<file path="src/rtl/ex_pkg.sv">
// Shared types and constants for the RV64I execute stage.
// ALUOp/forward codes, ALU operation enum, WB/M bit indices, decoder.
package ex_pkg;

  localparam int XLEN_DEF = 64;
  localparam int REGW_DEF = 5;

  localparam logic [1:0] ALUOP_ADD   = 2'b00;
  localparam logic [1:0] ALUOP_BR    = 2'b01;
  localparam logic [1:0] ALUOP_FUNCT = 2'b10;

  localparam logic [1:0] FWD_REG   = 2'b00;
  localparam logic [1:0] FWD_EXMEM = 2'b10;
  localparam logic [1:0] FWD_MEMWB = 2'b01;

  localparam int WB_REGWRITE = 1;
  localparam int WB_MEMTOREG = 0;
  localparam int M_BRANCH    = 2;
  localparam int M_MEMREAD   = 1;
  localparam int M_MEMWRITE  = 0;

  // Encodings equal {inst[30], funct3} so R/I decode is a cast.
  typedef enum logic [3:0] {
    ALU_ADD  = 4'b0000,
    ALU_SUB  = 4'b1000,
    ALU_SLL  = 4'b0001,
    ALU_SLT  = 4'b0010,
    ALU_SLTU = 4'b0011,
    ALU_XOR  = 4'b0100,
    ALU_SRL  = 4'b0101,
    ALU_SRA  = 4'b1101,
    ALU_OR   = 4'b0110,
    ALU_AND  = 4'b0111
  } alu_op_e;

  function automatic alu_op_e alu_decode(
    input logic [1:0] aluop,
    input logic [3:0] funct
  );
    alu_op_e op;
    op = ALU_ADD;
    case (aluop)
      ALUOP_BR: op = ALU_SUB;
      ALUOP_FUNCT: begin
        case (funct)
          4'b0000, 4'b1000, 4'b0001,
          4'b0010, 4'b0011, 4'b0100,
          4'b0101, 4'b1101, 4'b0110,
          4'b0111: op = alu_op_e'(funct);
          default: op = ALU_ADD;
        endcase
      end
      default: op = ALU_ADD;
    endcase
    return op;
  endfunction

endpackage

</file>
<file path="src/rtl/ex_if.sv">
// ID/EX inputs and EX/MEM outputs of the execute stage.
// master = upstream/consumer side, slave = ex_stage.
interface ex_if #(
  parameter int XLEN = 64,
  parameter int REGW = 5
);
  logic            Stall;
  logic            Flush;
  logic [XLEN-1:0] Inst_Addr;
  logic [XLEN-1:0] ReadData1;
  logic [XLEN-1:0] ReadData2;
  logic [XLEN-1:0] ImmediateData;
  logic [REGW-1:0] RD;
  logic [3:0]      Funct;
  logic [1:0]      WB;
  logic [2:0]      M;
  logic [1:0]      ALUOp;
  logic            ALUSrc;
  logic [1:0]      ForwardA;
  logic [1:0]      ForwardB;
  logic [XLEN-1:0] MEMWB_Data;

  logic [XLEN-1:0] ALU_Result_Out;
  logic [XLEN-1:0] WriteData_Out;
  logic [XLEN-1:0] Branch_Target_Out;
  logic            PCSrc;
  logic [REGW-1:0] RD_Out;
  logic [1:0]      WB_Out;
  logic [2:0]      M_Out;
  logic            Valid_Out;

  modport master (
    output Stall, Flush, Inst_Addr,
    output ReadData1, ReadData2,
    output ImmediateData, RD, Funct,
    output WB, M, ALUOp, ALUSrc,
    output ForwardA, ForwardB, MEMWB_Data,
    input  ALU_Result_Out, WriteData_Out,
    input  Branch_Target_Out, PCSrc,
    input  RD_Out, WB_Out, M_Out, Valid_Out
  );

  modport slave (
    input  Stall, Flush, Inst_Addr,
    input  ReadData1, ReadData2,
    input  ImmediateData, RD, Funct,
    input  WB, M, ALUOp, ALUSrc,
    input  ForwardA, ForwardB, MEMWB_Data,
    output ALU_Result_Out, WriteData_Out,
    output Branch_Target_Out, PCSrc,
    output RD_Out, WB_Out, M_Out, Valid_Out
  );
endinterface

</file>
<file path="src/rtl/ex_alu64.sv">
// Combinational RV64I ALU: op_i, a_i, b_i in; y_o out.
// Shift amount is the low log2(XLEN) bits of b_i.
module alu64
  import ex_pkg::*;
#(
  parameter int XLEN = 64
) (
  input  alu_op_e         op_i,
  input  logic [XLEN-1:0] a_i,
  input  logic [XLEN-1:0] b_i,
  output logic [XLEN-1:0] y_o
);
  localparam int SW = $clog2(XLEN);

  logic [SW-1:0] sh;
  assign sh = b_i[SW-1:0];

  always_comb begin
    y_o = '0;
    case (op_i)
      ALU_ADD:  y_o = a_i + b_i;
      ALU_SUB:  y_o = a_i - b_i;
      ALU_SLL:  y_o = a_i << sh;
      ALU_SLT:  y_o = {{(XLEN-1){1'b0}},
                       $signed(a_i) < $signed(b_i)};
      ALU_SLTU: y_o = {{(XLEN-1){1'b0}},
                       a_i < b_i};
      ALU_XOR:  y_o = a_i ^ b_i;
      ALU_SRL:  y_o = a_i >> sh;
      ALU_SRA:  y_o = $signed(a_i) >>> sh;
      ALU_OR:   y_o = a_i | b_i;
      ALU_AND:  y_o = a_i & b_i;
      default:  y_o = '0;
    endcase
  end
endmodule

</file>
<file path="src/rtl/ex_stage.sv">
// RV64I execute stage: forwarding, ALU, branch, EX/MEM register.
// Ports: clk, reset_n (async low), bus (ex_if.slave).
module ex_stage
  import ex_pkg::*;
#(
  parameter int XLEN = XLEN_DEF,
  parameter int REGW = REGW_DEF
) (
  input logic clk,
  input logic reset_n,
  ex_if.slave bus
);
  logic [XLEN-1:0] alu_q, alu_d;
  logic [XLEN-1:0] wd_q, wd_d;
  logic [XLEN-1:0] bt_q, bt_d;
  logic            pcsrc_q, pcsrc_d;
  logic [REGW-1:0] rd_q;
  logic [1:0]      wb_q;
  logic [2:0]      m_q;
  logic            valid_q;

  logic [XLEN-1:0] op_a, op_b;
  logic            eq, lt, ltu, take;
  alu_op_e         aop;

  // EX/MEM source is our own registered result.
  always_comb begin
    op_a = bus.ReadData1;
    case (bus.ForwardA)
      FWD_EXMEM: op_a = alu_q;
      FWD_MEMWB: op_a = bus.MEMWB_Data;
      default:   op_a = bus.ReadData1;
    endcase
  end

  always_comb begin
    wd_d = bus.ReadData2;
    case (bus.ForwardB)
      FWD_EXMEM: wd_d = alu_q;
      FWD_MEMWB: wd_d = bus.MEMWB_Data;
      default:   wd_d = bus.ReadData2;
    endcase
  end

  assign op_b = bus.ALUSrc ? bus.ImmediateData : wd_d;
  assign aop  = alu_decode(bus.ALUOp, bus.Funct);

  alu64 #(.XLEN(XLEN)) u_alu (
    .op_i (aop),
    .a_i  (op_a),
    .b_i  (op_b),
    .y_o  (alu_d)
  );

  // Branch compares the forwarded rs2, never the immediate.
  assign eq  = op_a == wd_d;
  assign lt  = $signed(op_a) < $signed(wd_d);
  assign ltu = op_a < wd_d;

  always_comb begin
    take = 1'b0;
    case (bus.Funct[2:0])
      3'b000:  take = eq;
      3'b001:  take = !eq;
      3'b100:  take = lt;
      3'b101:  take = !lt;
      3'b110:  take = ltu;
      3'b111:  take = !ltu;
      default: take = 1'b0;
    endcase
  end

  assign pcsrc_d = take & bus.M[M_BRANCH];
  assign bt_d    = bus.Inst_Addr
                 + (bus.ImmediateData << 1);

  always_ff @(posedge clk or negedge reset_n) begin
    if (!reset_n) begin
      alu_q   <= '0;
      wd_q    <= '0;
      bt_q    <= '0;
      pcsrc_q <= 1'b0;
      rd_q    <= '0;
      wb_q    <= '0;
      m_q     <= '0;
      valid_q <= 1'b0;
    end else if (bus.Flush) begin
      alu_q   <= '0;
      wd_q    <= '0;
      bt_q    <= '0;
      pcsrc_q <= 1'b0;
      rd_q    <= '0;
      wb_q    <= '0;
      m_q     <= '0;
      valid_q <= 1'b0;
    end else if (!bus.Stall) begin
      alu_q   <= alu_d;
      wd_q    <= wd_d;
      bt_q    <= bt_d;
      pcsrc_q <= pcsrc_d;
      rd_q    <= bus.RD;
      wb_q    <= bus.WB;
      m_q     <= bus.M;
      valid_q <= 1'b1;
    end
  end

  assign bus.ALU_Result_Out    = alu_q;
  assign bus.WriteData_Out     = wd_q;
  assign bus.Branch_Target_Out = bt_q;
  assign bus.PCSrc             = pcsrc_q;
  assign bus.RD_Out            = rd_q;
  assign bus.WB_Out            = wb_q;
  assign bus.M_Out             = m_q;
  assign bus.Valid_Out         = valid_q;
endmodule

</file>
<file path="src/flat_wrapper.sv">
// flat-port wrapper written by rule: the top's interface ports become plain ports
module ex_stage_flat import ex_pkg::*;
#(
  parameter int XLEN = XLEN_DEF,
  parameter int REGW = REGW_DEF
)
  (clk, reset_n, bus_Stall, bus_Flush, bus_Inst_Addr, bus_ReadData1, bus_ReadData2, bus_ImmediateData, bus_RD, bus_Funct, bus_WB, bus_M, bus_ALUOp, bus_ALUSrc, bus_ForwardA, bus_ForwardB, bus_MEMWB_Data, bus_ALU_Result_Out, bus_WriteData_Out, bus_Branch_Target_Out, bus_PCSrc, bus_RD_Out, bus_WB_Out, bus_M_Out, bus_Valid_Out);
  ex_if #(.XLEN(XLEN), .REGW(REGW)) bus_i ();
  input logic clk;
  input logic reset_n;
  input wire logic [$bits(bus_i.Stall)-1:0] bus_Stall;
  input wire logic [$bits(bus_i.Flush)-1:0] bus_Flush;
  input wire logic [$bits(bus_i.Inst_Addr)-1:0] bus_Inst_Addr;
  input wire logic [$bits(bus_i.ReadData1)-1:0] bus_ReadData1;
  input wire logic [$bits(bus_i.ReadData2)-1:0] bus_ReadData2;
  input wire logic [$bits(bus_i.ImmediateData)-1:0] bus_ImmediateData;
  input wire logic [$bits(bus_i.RD)-1:0] bus_RD;
  input wire logic [$bits(bus_i.Funct)-1:0] bus_Funct;
  input wire logic [$bits(bus_i.WB)-1:0] bus_WB;
  input wire logic [$bits(bus_i.M)-1:0] bus_M;
  input wire logic [$bits(bus_i.ALUOp)-1:0] bus_ALUOp;
  input wire logic [$bits(bus_i.ALUSrc)-1:0] bus_ALUSrc;
  input wire logic [$bits(bus_i.ForwardA)-1:0] bus_ForwardA;
  input wire logic [$bits(bus_i.ForwardB)-1:0] bus_ForwardB;
  input wire logic [$bits(bus_i.MEMWB_Data)-1:0] bus_MEMWB_Data;
  output wire logic [$bits(bus_i.ALU_Result_Out)-1:0] bus_ALU_Result_Out;
  output wire logic [$bits(bus_i.WriteData_Out)-1:0] bus_WriteData_Out;
  output wire logic [$bits(bus_i.Branch_Target_Out)-1:0] bus_Branch_Target_Out;
  output wire logic [$bits(bus_i.PCSrc)-1:0] bus_PCSrc;
  output wire logic [$bits(bus_i.RD_Out)-1:0] bus_RD_Out;
  output wire logic [$bits(bus_i.WB_Out)-1:0] bus_WB_Out;
  output wire logic [$bits(bus_i.M_Out)-1:0] bus_M_Out;
  output wire logic [$bits(bus_i.Valid_Out)-1:0] bus_Valid_Out;
  assign bus_i.Stall = bus_Stall;
  assign bus_i.Flush = bus_Flush;
  assign bus_i.Inst_Addr = bus_Inst_Addr;
  assign bus_i.ReadData1 = bus_ReadData1;
  assign bus_i.ReadData2 = bus_ReadData2;
  assign bus_i.ImmediateData = bus_ImmediateData;
  assign bus_i.RD = bus_RD;
  assign bus_i.Funct = bus_Funct;
  assign bus_i.WB = bus_WB;
  assign bus_i.M = bus_M;
  assign bus_i.ALUOp = bus_ALUOp;
  assign bus_i.ALUSrc = bus_ALUSrc;
  assign bus_i.ForwardA = bus_ForwardA;
  assign bus_i.ForwardB = bus_ForwardB;
  assign bus_i.MEMWB_Data = bus_MEMWB_Data;
  assign bus_ALU_Result_Out = bus_i.ALU_Result_Out;
  assign bus_WriteData_Out = bus_i.WriteData_Out;
  assign bus_Branch_Target_Out = bus_i.Branch_Target_Out;
  assign bus_PCSrc = bus_i.PCSrc;
  assign bus_RD_Out = bus_i.RD_Out;
  assign bus_WB_Out = bus_i.WB_Out;
  assign bus_M_Out = bus_i.M_Out;
  assign bus_Valid_Out = bus_i.Valid_Out;
  ex_stage #(.XLEN(XLEN), .REGW(REGW)) u_core (.clk(clk), .reset_n(reset_n), .bus(bus_i));
endmodule
</file>
<file path="config.mk">
export PLATFORM = ihp-sg13g2
export DESIGN_NAME = ex_stage_flat
export DESIGN_NICKNAME = d
export VERILOG_FILES = /design/src/rtl/ex_pkg.sv /design/src/rtl/ex_if.sv /design/src/rtl/ex_alu64.sv /design/src/rtl/ex_stage.sv /design/src/flat_wrapper.sv
export SDC_FILE = /design/constraint.sdc
export NUM_CORES = 2
export LEC_CHECK = 0
export BUFFER_PORTS_ARGS = -buffer_cell sg13g2_buf_4
export CORE_MARGIN = 24
export CORE_UTILIZATION = 45
export CTS_CLUSTER_DIAMETER = 30
export DETAILED_ROUTE_END_ITERATION = 10
export GPL_TIMING_DRIVEN = 0
export MAX_ROUTING_LAYER = Metal4
export PLACE_DENSITY = 0.72
export SLEW_MARGIN = 10
export SYNTH_ARGS = -nofsm -noshare
export SYNTH_HDL_FRONTEND = slang
export SYNTH_SLANG_ARGS = --single-unit
</file>
<file path="constraint.sdc">
create_clock -name clk -period 3.1 [get_ports clk]
set_input_delay 0 -clock clk [delete_from_list [all_inputs] [get_ports clk]]
set_output_delay 0 -clock clk [all_outputs]
set_load 0.005 [all_outputs]
</file>
<file path="ihp-sg13g2_excerpts/config.mk">
# Excerpt of ihp-sg13g2/config.mk
# The design's config.mk overrides what is set with ?=.
export DONT_USE_CELLS += \
sg13g2_lgcp_1 \
sg13g2_sighold \
sg13g2_slgcp_1 \
sg13g2_dfrbp_2
export MIN_ROUTING_LAYER    ?= Metal2
export MAX_ROUTING_LAYER    ?= Metal5
</file>
<file path="ihp-sg13g2_excerpts/tech.lef">
# Excerpt of ihp-sg13g2/lef/sg13g2_tech.lef
LAYER Metal2
  TYPE ROUTING ;
  DIRECTION VERTICAL ;
  PITCH 0.48 ;
  WIDTH 0.20 ;
END Metal2
LAYER Metal3
  TYPE ROUTING ;
  DIRECTION HORIZONTAL ;
  PITCH 0.42 ;
  WIDTH 0.20 ;
END Metal3
LAYER Metal4
  TYPE ROUTING ;
  DIRECTION VERTICAL ;
  PITCH 0.48 ;
  WIDTH 0.20 ;
END Metal4
LAYER Metal5
  TYPE ROUTING ;
  DIRECTION HORIZONTAL ;
  PITCH 0.42 ;
  WIDTH 0.20 ;
END Metal5
# Excerpt of ihp-sg13g2/lef/sg13g2_stdcell.lef
SITE CoreSite
  CLASS CORE ;
  SIZE 0.48 BY 3.78 ;
END CoreSite
</file>
<file path="ihp-sg13g2_excerpts/setRC.tcl">
# Excerpt of ihp-sg13g2/setRC.tcl
# kohm/um and pF/um, for estimates until the routed wires are extracted.
set_layer_rc -layer Metal2 -resistance 2.53519E-03 -capacitance 1.69121E-04
set_layer_rc -layer Metal3 -resistance 1.54329E-03 -capacitance 1.82832E-04
set_layer_rc -layer Metal4 -resistance 6.31424E-04 -capacitance 1.66454E-04
set_layer_rc -layer Metal5 -resistance 6.84051E-04 -capacitance 8.57431E-05
set_wire_rc -signal -resistance 2.07259E-03 -capacitance 1.73072E-04
set_wire_rc -clock -resistance 2.48603E-03 -capacitance 1.44812E-04
</file>
<file path="ihp-sg13g2_excerpts/cells.lib">
/* Excerpt of the cell library that the flow read, with its values unchanged. It holds, for a
   selection of cell families, the type with the most instances after synthesis. Some cells of the
   worst setup path after layout are included. Some of that path's arcs have their delay table, with
   only the index points near the path's slews and loads. Where several tables fit an arc's edges,
   the slowest sets its delay; tables that set no delay on this path are left out. Other cells,
   attributes and tables are omitted. */
/* ihp-sg13g2/lib/sg13g2_stdcell_typ_1p20V_25C.lib */
library (sg13g2_stdcell_typ_1p20V_25C) {
  delay_model : table_lookup;
  capacitive_load_unit (1,pf);
  leakage_power_unit : "1pW";
  time_unit : "1ns";
  voltage_unit : "1V";
  input_threshold_pct_fall : 50;
  input_threshold_pct_rise : 50;
  nom_temperature : 25;
  nom_voltage : 1.2;
  output_threshold_pct_fall : 50;
  output_threshold_pct_rise : 50;
  slew_lower_threshold_pct_fall : 20;
  slew_lower_threshold_pct_rise : 20;
  slew_upper_threshold_pct_fall : 80;
  slew_upper_threshold_pct_rise : 80;
  operating_conditions (sg13g2_stdcell_typ_1p20V_25C) {
    process : 1;
    temperature : 25;
    voltage : 1.2;
  }
  lu_table_template (TIMING_DELAY_7x7ds1) {
    variable_1 : input_net_transition;
    variable_2 : total_output_net_capacitance;
  }
  cell (sg13g2_a21oi_1) {
    area : 9.072;
    pin (Y) {
      direction : "output";
      function : "!((A1*A2)+B1)";
      max_capacitance : 0.3;
      timing () {
        related_pin : "B1";
        timing_sense : negative_unate;
        timing_type : combinational;
        when : "(A1 * !A2)";
        cell_fall (TIMING_DELAY_7x7ds1) {
          index_1 ("0.0966, 0.174, 0.3294");
          index_2 ("0.001, 0.0234");
          values ( \
            "0.0440485, 0.120523", \
            "0.0556424, 0.155019", \
            "0.0705636, 0.206756" \
          );
        }
      }
    }
    pin (A1) {
      direction : "input";
      capacitance : 0.00301392;
    }
    pin (A2) {
      direction : "input";
      capacitance : 0.00304949;
    }
    pin (B1) {
      direction : "input";
      capacitance : 0.00287829;
    }
  }
  cell (sg13g2_a22oi_1) {
    area : 10.8486;
    pin (Y) {
      direction : "output";
      function : "!((A1*A2)+(B1*B2))";
      max_capacitance : 0.3;
      timing () {
        related_pin : "B2";
        timing_sense : negative_unate;
        timing_type : combinational;
        when : "(A1 * !A2)";
        cell_fall (TIMING_DELAY_7x7ds1) {
          index_1 ("0.174, 0.3294, 0.6408");
          index_2 ("0.001, 0.0234");
          values ( \
            "0.0741788, 0.206527", \
            "0.0935818, 0.263053", \
            "0.1207, 0.346919" \
          );
        }
      }
    }
    pin (A1) {
      direction : "input";
      capacitance : 0.00310361;
    }
    pin (A2) {
      direction : "input";
      capacitance : 0.00309569;
    }
    pin (B1) {
      direction : "input";
      capacitance : 0.00303787;
    }
    pin (B2) {
      direction : "input";
      capacitance : 0.00301539;
    }
  }
  cell (sg13g2_buf_1) {
    area : 7.2576;
    cell_leakage_power : 110.317;
    pin (X) {
      direction : "output";
      function : "A";
      max_capacitance : 0.3;
    }
    pin (A) {
      direction : "input";
      capacitance : 0.00226339;
    }
  }
  cell (sg13g2_buf_16) {
    area : 45.36;
    pin (X) {
      direction : "output";
      function : "A";
      max_capacitance : 4.8;
      timing () {
        related_pin : "A";
        timing_sense : positive_unate;
        timing_type : combinational;
        cell_fall (TIMING_DELAY_7x7ds1) {
          index_1 ("0.0186, 0.0966");
          index_2 ("0.001, 0.3744");
          values ( \
            "0.0631229, 0.12956", \
            "0.100157, 0.167888" \
          );
        }
      }
    }
    pin (A) {
      direction : "input";
      capacitance : 0.0170499;
    }
  }
  cell (sg13g2_buf_8) {
    area : 23.5872;
    pin (X) {
      direction : "output";
      function : "A";
      max_capacitance : 2.4;
      timing () {
        related_pin : "A";
        timing_sense : positive_unate;
        timing_type : combinational;
        cell_rise (TIMING_DELAY_7x7ds1) {
          index_1 ("0.0186, 0.0966, 0.174");
          index_2 ("0.001, 0.1872");
          values ( \
            "0.0558704, 0.128711", \
            "0.0936785, 0.167695", \
            "0.118276, 0.194256" \
          );
        }
      }
    }
    pin (A) {
      direction : "input";
      capacitance : 0.00856578;
    }
  }
  cell (sg13g2_mux2_2) {
    area : 19.9584;
    pin (X) {
      direction : "output";
      function : "(!S*A0)+(S*A1)";
      max_capacitance : 0.6;
      timing () {
        related_pin : "S";
        timing_sense : positive_unate;
        timing_type : combinational;
        when : "(!A0 * A1)";
        cell_fall (TIMING_DELAY_7x7ds1) {
          index_1 ("0.0186, 0.0966");
          index_2 ("0.001, 0.0468, 0.078");
          values ( \
            "0.129359, 0.208098, 0.245825", \
            "0.16078, 0.239513, 0.277549" \
          );
        }
      }
    }
    pin (A0) {
      direction : "input";
      capacitance : 0.00277208;
    }
    pin (A1) {
      direction : "input";
      capacitance : 0.00287527;
    }
    pin (S) {
      direction : "input";
      capacitance : 0.00504218;
    }
  }
  cell (sg13g2_nand2_1) {
    area : 7.2576;
    cell_leakage_power : 81.2456;
    pin (Y) {
      direction : "output";
      function : "!(A*B)";
      max_capacitance : 0.3;
    }
    pin (A) {
      direction : "input";
      capacitance : 0.00288593;
    }
    pin (B) {
      direction : "input";
      capacitance : 0.00297812;
    }
  }
  cell (sg13g2_nor2_1) {
    area : 7.2576;
    cell_leakage_power : 82.9235;
    pin (Y) {
      direction : "output";
      function : "!(A+B)";
      max_capacitance : 0.3;
      timing () {
        related_pin : "A";
        timing_sense : negative_unate;
        timing_type : combinational;
        cell_rise (TIMING_DELAY_7x7ds1) {
          index_1 ("0.0966, 0.174");
          index_2 ("0.001, 0.0234, 0.039");
          values ( \
            "0.0656106, 0.20404, 0.294121", \
            "0.078468, 0.231196, 0.322426" \
          );
        }
      }
    }
    pin (A) {
      direction : "input";
      capacitance : 0.00304068;
    }
    pin (B) {
      direction : "input";
      capacitance : 0.00291906;
    }
  }
  cell (sg13g2_o21ai_1) {
    area : 9.072;
    cell_leakage_power : 126.64;
    pin (Y) {
      direction : "output";
      function : "!((A1+A2)*B1)";
      max_capacitance : 0.3;
      timing () {
        related_pin : "A1";
        timing_sense : negative_unate;
        timing_type : combinational;
        cell_rise (TIMING_DELAY_7x7ds1) {
          index_1 ("0.0186, 0.0966, 0.174");
          index_2 ("0.001, 0.0234, 0.039");
          values ( \
            "0.0668415, 0.223627, 0.330984", \
            "0.0953483, 0.256032, 0.363672", \
            "0.113884, 0.283765, 0.391799" \
          );
        }
      }
    }
    pin (A1) {
      direction : "input";
      capacitance : 0.00337155;
    }
    pin (A2) {
      direction : "input";
      capacitance : 0.0033406;
    }
    pin (B1) {
      direction : "input";
      capacitance : 0.00320963;
    }
  }
}
</file>
# == Word level (Yosys, flattened, before mapping) ==
# Index checks and enable logic that the tools add are counted.
# word_totals
out_inout_bits,204
inputBits,345
mem_bits_rw,0
latch_bits,0
register_bits,204
rom_bits,0
memories,0
# classes
n_bitwise,4
div_mod_pow,0
n_reduce_logical,7
eq_ne,31
magnitude_cmp,4
shifts,3
multipliers,0
n_addsub,3
muxes,23
# op_table
cell,n
case mux 64 bit (10 select lines),1
2-to-1 mux 64 bit,7
< comparator 64 bit,4
case mux 64 bit (2 select lines),2
adder 64 bit,2
bitwise AND 64 bit,1
equality test 64 bit,1
bitwise OR 64 bit,1
left shift 64 x 6 -> 64 bit,1
>> shifter 64 x 6 -> 64 bit,1
>>> shifter 64 x 6 -> 64 bit,1
subtractor 64 bit,1
XOR 64 bit,1
"equality test 4 x 3 -> 1 bit, second input constant",8
"equality test 4 x 2 -> 1 bit, second input constant",4
"equality test 4 bit, second input constant",4
"equality test 3 bit, second input constant",4
2-to-1 mux 5 bit,2
OR reduction 10 bit,1
"equality test 4 x 1 -> 1 bit, second input constant",2
zero test 4 bit,2
case mux 4 bit (2 select lines),1
"equality test 2 x 1 -> 1 bit, second input constant",3
"equality test 2 bit, second input constant",3
other kinds (10),17

# == Longest topological paths before layout ==
# logic_depth
word_depth,8
ltp_mapped,30
ltp_nobuf,19

# == Cells and area by module ==
# From an unflattened synthesis, not the netlist that was laid out.
# hier_totals
hier_cells,6121
area_unflattened_um2,69816.0
# modules_own_cells
module,cells_each,area_each_um2,seq_area_each_um2,instances
ex_stage,2835,36699.3,9993.7,1
alu64,3286,33116.6,0.0,1

# == Least setup slack after synthesis ==
# OpenSTA, ideal clock, no wires.
# synth_path
kind,register -> register
from,register u_core.alu_q[18] (netlist: u_core.bus.ALU_Result_Out[18])
to,register u_core.alu_q[63] (netlist: u_core.bus.ALU_Result_Out[63])
required_ns,2.975
arrival_ns,2.887
path_buffers,7
slack_ns,0.088
setup_time_ns,0.125
path_stages_with_launch,27
path_cell_list,dfrbpq_1 mux2_1 mux2_1 buf_1 mux2_1 buf_4 xnor2_1 buf_1 or4_1 buf_1 nor4_1 and3_1 buf_2 nor4_1 a221oi_1 a21o_1 buf_4 o21ai_1 a21oi_2 a21oi_2 nor2_2 nand3_1 nand4_1 buf_2 xor2_1 a221oi_1 nor3_2
# synth_between
elab_chain_cells,6
word_cells_on_any_way,11
# synth_rtl
item,line_no,rtl
"start, declared",ex_stage.sv:13,"logic [XLEN-1:0] alu_q, alu_d;"
"start signal, assigned",ex_stage.sv:97,alu_q <= alu_d;
case mux 64 bit (2 select lines),ex_stage.sv:38,case (bus.ForwardB)
2-to-1 mux 64 bit,ex_stage.sv:45,assign op_b = bus.ALUSrc ? bus.ImmediateData : wd_d;
subtractor 64 bit or adder 64 bit (tied branches),"ex_alu64.sv:22, ex_alu64.sv:21",
case mux 64 bit (10 select lines) *,ex_alu64.sv:20,case (op_i)
2-to-1 mux 64 bit *,ex_stage.sv:96,end else if (!bus.Stall) begin
2-to-1 mux 64 bit *,ex_stage.sv:87,end else if (bus.Flush) begin
# Mark *: on every way between the ends. The rest lies on a longest branch, timed or not. The select of a mux whose other input is x is not followed.
# A chain may end at the register's enable or synchronous reset.

# == Worst setup path after layout ==
# layout_path
from,input port bus_ForwardB[1]
to,register u_core.alu_q[61] (netlist: u_core.bus.ALU_Result_Out[61])
# layout_between
elab_chain_cells,7
word_cells_on_any_way,15
# layout_rtl
item,line_no,rtl
"start, declared",flat_wrapper.sv:24,input wire logic [$bits(bus_i.ForwardB)-1:0] bus_ForwardB;
equality test 2 x 1 -> 1 bit or equality test 2 bit (tied branches),ex_stage.sv:38,
case mux 64 bit (2 select lines) *,ex_stage.sv:38,
2-to-1 mux 64 bit *,ex_stage.sv:45,
"subtractor 64 bit, or another cell as far along",ex_alu64.sv:22,ALU_SUB: y_o = a_i - b_i;
case mux 64 bit (10 select lines) *,ex_alu64.sv:20,
2-to-1 mux 64 bit *,ex_stage.sv:96,
2-to-1 mux 64 bit *,ex_stage.sv:87,
# Marks and branches as above.

# == Use of the excerpt's cells after synthesis ==
# synth_cells_by_type
lib_cell,n,total_area_um2
o21ai_1,751,6813.1
nand2_1,736,5341.6
buf_1,583,4231.2
nor2_1,574,4165.9
a21oi_1,572,5189.2
a22oi_1,96,1041.5
buf_8,27,636.9
buf_16,4,181.4
types not in the excerpt (28),2472,38563.3
total,5815,66163.9

# == Cell delays on the worst setup path of the routed design ==
# With extracted wires. A load is pins plus wire; the timer also models wire resistance, so a delay can differ from the table's value at that load.
# layout_launch
kind,input -> register
port_arrival_ns,0.0000
# layout_arcs
lib_cell,pins,edges,input_wire_delay_ns,input_slew_ns,fanout,load_pF,arc_delay_ns,t_out_ns
buf_16,A to X,fall to fall,0.0025,0.0050,5,0.0468,0.0636,0.0661
buf_16,A to X,fall to fall,0.0057,0.0252,2,0.0244,0.0702,0.1420
buf_16,A to X,fall to fall,0.0019,0.0208,2,0.0384,0.0698,0.2136
buf_16,A to X,fall to fall,0.0053,0.0240,2,0.0399,0.0718,0.2907
buf_16,A to X,fall to fall,0.0045,0.0239,3,0.0762,0.0737,0.3688
buf_16,A to X,fall to fall,0.0188,0.0462,2,0.0238,0.0801,0.4677
buf_16,A to X,fall to fall,0.0017,0.0214,2,0.0358,0.0697,0.5392
buf_16,A to X,fall to fall,0.0057,0.0236,2,0.0252,0.0697,0.6145
buf_16,A to X,fall to fall,0.0011,0.0208,2,0.0564,0.0706,0.6863
buf_16,A to X,fall to fall,0.0146,0.0367,2,0.0216,0.0753,0.7762
buf_16,A to X,fall to fall,0.0008,0.0206,3,0.0176,0.0668,0.8438
mux2_2,S to X,fall to fall,0.0023,0.0195,2,0.0078,0.1413,0.9874
[... 7 more ...],n/a,n/a,n/a,n/a,n/a,n/a,n/a,n/a
buf_8,A to X,rise to rise,0.0041,0.0337,3,0.0565,0.0829,2.1930
buf_8,A to X,rise to rise,0.0028,0.0409,8,0.0691,0.0876,2.2834
o21ai_1,A2 to Y,rise to fall,0.0144,0.0544,2,0.0109,0.0935,2.3914
nor2_1,A to Y,fall to rise,0.0008,0.1146,1,0.0074,0.1091,2.5013
a21oi_2,B1 to Y,rise to fall,0.0005,0.0949,2,0.0270,0.0822,2.5840
a221oi_1,B1 to Y,fall to rise,0.0036,0.1121,1,0.0204,0.3029,2.8906
a21oi_1,B1 to Y,rise to fall,0.0021,0.3255,1,0.0048,0.0928,2.9854
o21ai_1,A1 to Y,fall to rise,0.0004,0.0866,1,0.0362,0.3376,3.3234
a22oi_1,B2 to Y,rise to fall,0.0057,0.3880,1,0.0093,0.1650,3.4941
o21ai_1,A1 to Y,fall to rise,0.0003,0.1410,1,0.0162,0.2173,3.7118
a21oi_2,B1 to Y,rise to fall,0.0020,0.2116,1,0.0109,0.0773,3.7910
a221oi_1,B1 to Y,fall to rise,0.0008,0.1088,1,0.0032,0.1456,3.9374
# layout_capture
arrival_ns,3.9375
required_ns,3.2922
slack_ns,-0.6453

==> reports/qor.yml <==
die-area_um2: 186000
drv_slew: 0
rows: 100
cts_buffers: 88
hold_class: "primary input to flip-flop"
hold_viol: 0
tritoncts: "built"
clkPwrFrac_pct: 31.7
dr_total_vias: 57800
cp.arrival_ns: 3.94
grt_usage_pct: 31.9
synth_mux_area_share_pct: 13.7
p_seq_share_pct: 20.2
p_sw_uw: 7610
maxCapViolations: 0
routed_wl_um: 354000
leakage_uw: 4.11
rsz0062_at_grt: "true"
dp_hpwl_um: 279000
synth_cell_types: 36
fin_ws_ns: -0.645
skew_ns: 0.156
violations: "design-rule violations, max-fanout violations, negative setup slack"
synth-xor-area-share_pct: 6.71
num-nets-final: 7685
post-route-period-util_pct: 121
synthFlopType: "dfrbpq_1"
syn_nets: 6160
crit_top_cell: "buf_16"
cts_num_sinks: 204
portBuffers: 434
dp_slack_ns: -3.81
netlist_instances: 5815
yosysWarningCount: 1
p_int_uw: 12500
setup_viol: 64
start_kind: "primary input"
grt_pass1_wl_um: 463000
synth_compound_area_share_pct: 26.0
via_per_inst: 7.81
ant_nets: 0
max_slew_margin_pct: 71.7
worst_setup_path_end_kind: "flip-flop"
area_growth_pct: 39.2
min_period_ns: 3.75
drv_fanout: 1
drc: 571
drive_gt1_share_pct: 20.3
post-route-util_pct: 63.6
drt_iter0_drc: 10600
vdd_drop_max_uv: 7820
comb_power_share_pct: 48.1
synth_seq_area_share_pct: 15.1
die_w_um: 431
p_per_area_nw_per_um2: 219
cp.required_ns: 3.29
start_util_pct: 45.7
place_congestion: 1.00
grt_max_degree: 17
wl_metal3_um: 157000
fillers: 7444
avgRoutedWirePerCell_um: 47.9
path_clk_slew_ns: 0.02
synthSimpleGateAreaFrac_pct: 27.0
avgSynthCellArea_um2: 11.4
clkLatencyLatePin_ns: 0.49
cpMaxStageDelayCell: "o21ai_1"
grt_pass1_vias: 49000
wl_metal2_um: 127000
path_max_fanout: 8
fp.dieH_um: 431
route.metal4.wl_um: 70400
synth-seq-cells: 204
cts_max_level: 4
fmax_mhz: 267
outcome: "complete, but fails checks"
synth_comb_area_leader: "simple AND/OR/NAND/NOR gates"
final_cell_mix: "buf_1, o21ai_1, nand2_1, buf_4, nor2_1"
layout_commonest_cell: "buf_1"
tightest_slew_ns: 0.710
core_area_um2: 145000
ioPinCount: 549
syn-cell-area_um2: 66200
p_sw_share_pct: 37.8
overflow: 0
worstSetupPathType: "primary input to flip-flop"
drt-pass1-iter-count: 11
n_tap_cell: 0
antenna_found_initial: 2
cts_buffer_depth: 3
clock-root-buffer: "buf_16"
slowest_delay_ns: 0.39
==> layer usage <==
layer | GRT usage [%] | share of wire, % | vias up
Metal1 | - | - | 23200
Metal3 | 37.8 | 44 | 7919
Metal4 | 5.66 | 20 | 0
Metal5 | - | 0 | -
Metal2 | 50.8 | 36 | 26700
==> path summary, 6_finish.rpt <==
kind                                                         startpoint  cells past startpoint                                            to  slack (ns)
max                                                     bus_ForwardB[1]                     31     u_core.bus.ALU_Result_Out[61]$_DFFE_PN0P_       -0.65
min                                                   bus_Inst_Addr[17]                      6  u_core.bus.Branch_Target_Out[17]$_DFFE_PN0P_       0.008
max reg2reg                   u_core.bus.ALU_Result_Out[18]$_DFFE_PN0P_                     25     u_core.bus.ALU_Result_Out[63]$_DFFE_PN0P_       -0.62
min reg2reg                u_core.bus.Branch_Target_Out[57]$_DFFE_PN0P_                      2  u_core.bus.Branch_Target_Out[57]$_DFFE_PN0P_        0.30
max in group asynchronous                                       reset_n                      6  u_core.bus.Branch_Target_Out[26]$_DFFE_PN0P_        1.73
min in group asynchronous                                       reset_n                      3      u_core.bus.WriteData_Out[57]$_DFFE_PN0P_        0.49
==> Yosys cell counts (4+ instances only) <==
master    number  share of area (%)
and3_1        27               0.52
nor2b_1       61               0.84
nand2_1      736                8.1
or2_1         74                1.0
buf_16         4               0.27
dfrbpq_1     204                 15
a21oi_2       14               0.31
a21o_1       119                2.3
buf_4         58                1.3
xor2_1        80                1.8
buf_8         27               0.96
xnor2_1      226                5.0
nand3_1      124                1.7
nor3_1       111                1.5
or3_1         21               0.40
a21oi_1      572                7.8
buf_2        105                1.4
nand3b_1      10               0.19
mux2_1       497                 14
a221oi_1     170                3.7
o21ai_1      751                 10
and2_1       120                1.6
nor4_2         4               0.13
or4_1         11               0.24
nor4_1        32               0.53
nor2_1       574                6.3
nand2b_1     208                2.9
buf_1        583                6.4
nand4_1       45               0.74
and4_1        10               0.22
a22oi_1       96                1.6
inv_1        135                1.1
==> sequential cells by signal (all words and copies together) (netlist names) <==
signal,cells
u_core.bus.RD_Out,5
u_core.bus.M_Out,3
u_core.bus.WriteData_Out,64
u_core.bus.WB_Out,2
u_core.bus.Valid_Out,1
u_core.bus.ALU_Result_Out,64
u_core.bus.PCSrc,1
u_core.bus.Branch_Target_Out,64
==> power groups by stage <==
stage | combinational, µW | clock, µW | sequential [µW]
CTS | 8420 | 6340 | 4050
finish | 9690 | 6390 | 4060
global placement | 7130 | 0 | 4070
floorplan | 4560 | 0 | 4000
global route | 9790 | 6510 | 4070
detailed placement | 7480 | 0 | 4060
==> per-stage QoR <==
step / setup TNS (ns) / hold WS (ns) / cells / power, µW / cell area (µm²)
after CTS: -6.50 / 0.000403 / 7192 / 18800 / 88900
final: -24.30 / 0.00775 / 7396 / 20100 / 92100
after detailed placement: -240.37 / 0.183 / 6644 / 11500 / 75300
after global placement: -79.90 / 0.179 / 6249 / 11200 / 72500
after global routing: -19.72 / 0.0139 / 7396 / 20400 / 92100
after floorplan: 0 / 0.0970 / 5815 / 8560 / 66200
==> final cells by class <==
type                            instances  area, µm²  area share (%)
Inverter                              136        786           0.853
Buffer                                710       7940            8.62
Clock buffer                          103       4560            4.95
Antenna cell                            3       16.3          0.0177
Multi-Input combinational cell       4698      49900            54.2
Clock inverter                         40        267           0.290
Timing Repair Buffer                 1502      18600            20.2
Sequential cell                       204      10000            10.9
==> what timing repair did <==
action | in CTS | in global routing
hold endpoints to repair | 52 | 0
pin swaps | 216 | 298
setup buffers | 377 | 279
hold buffers | 84 | 0
setup endpoints to repair | 76 | 71
resized for setup | 823 | 329
==> cell families after synthesis <==
family / after synthesis
simple gates: 2172
compound gates: 1722
buf+inv: 913
mux: 498
xor+xnor: 306
flops: 204
==> worst max-delay path, delay by kind of cell <==
family,cells,cell delay [ns]
buffers and inverters,19,1.65
multiplexers,1,0.14
AND/OR/NAND/NOR,1,0.11
AO/OA/AOI/OAI,10,1.91
Power figures use the tool's default switching activity.
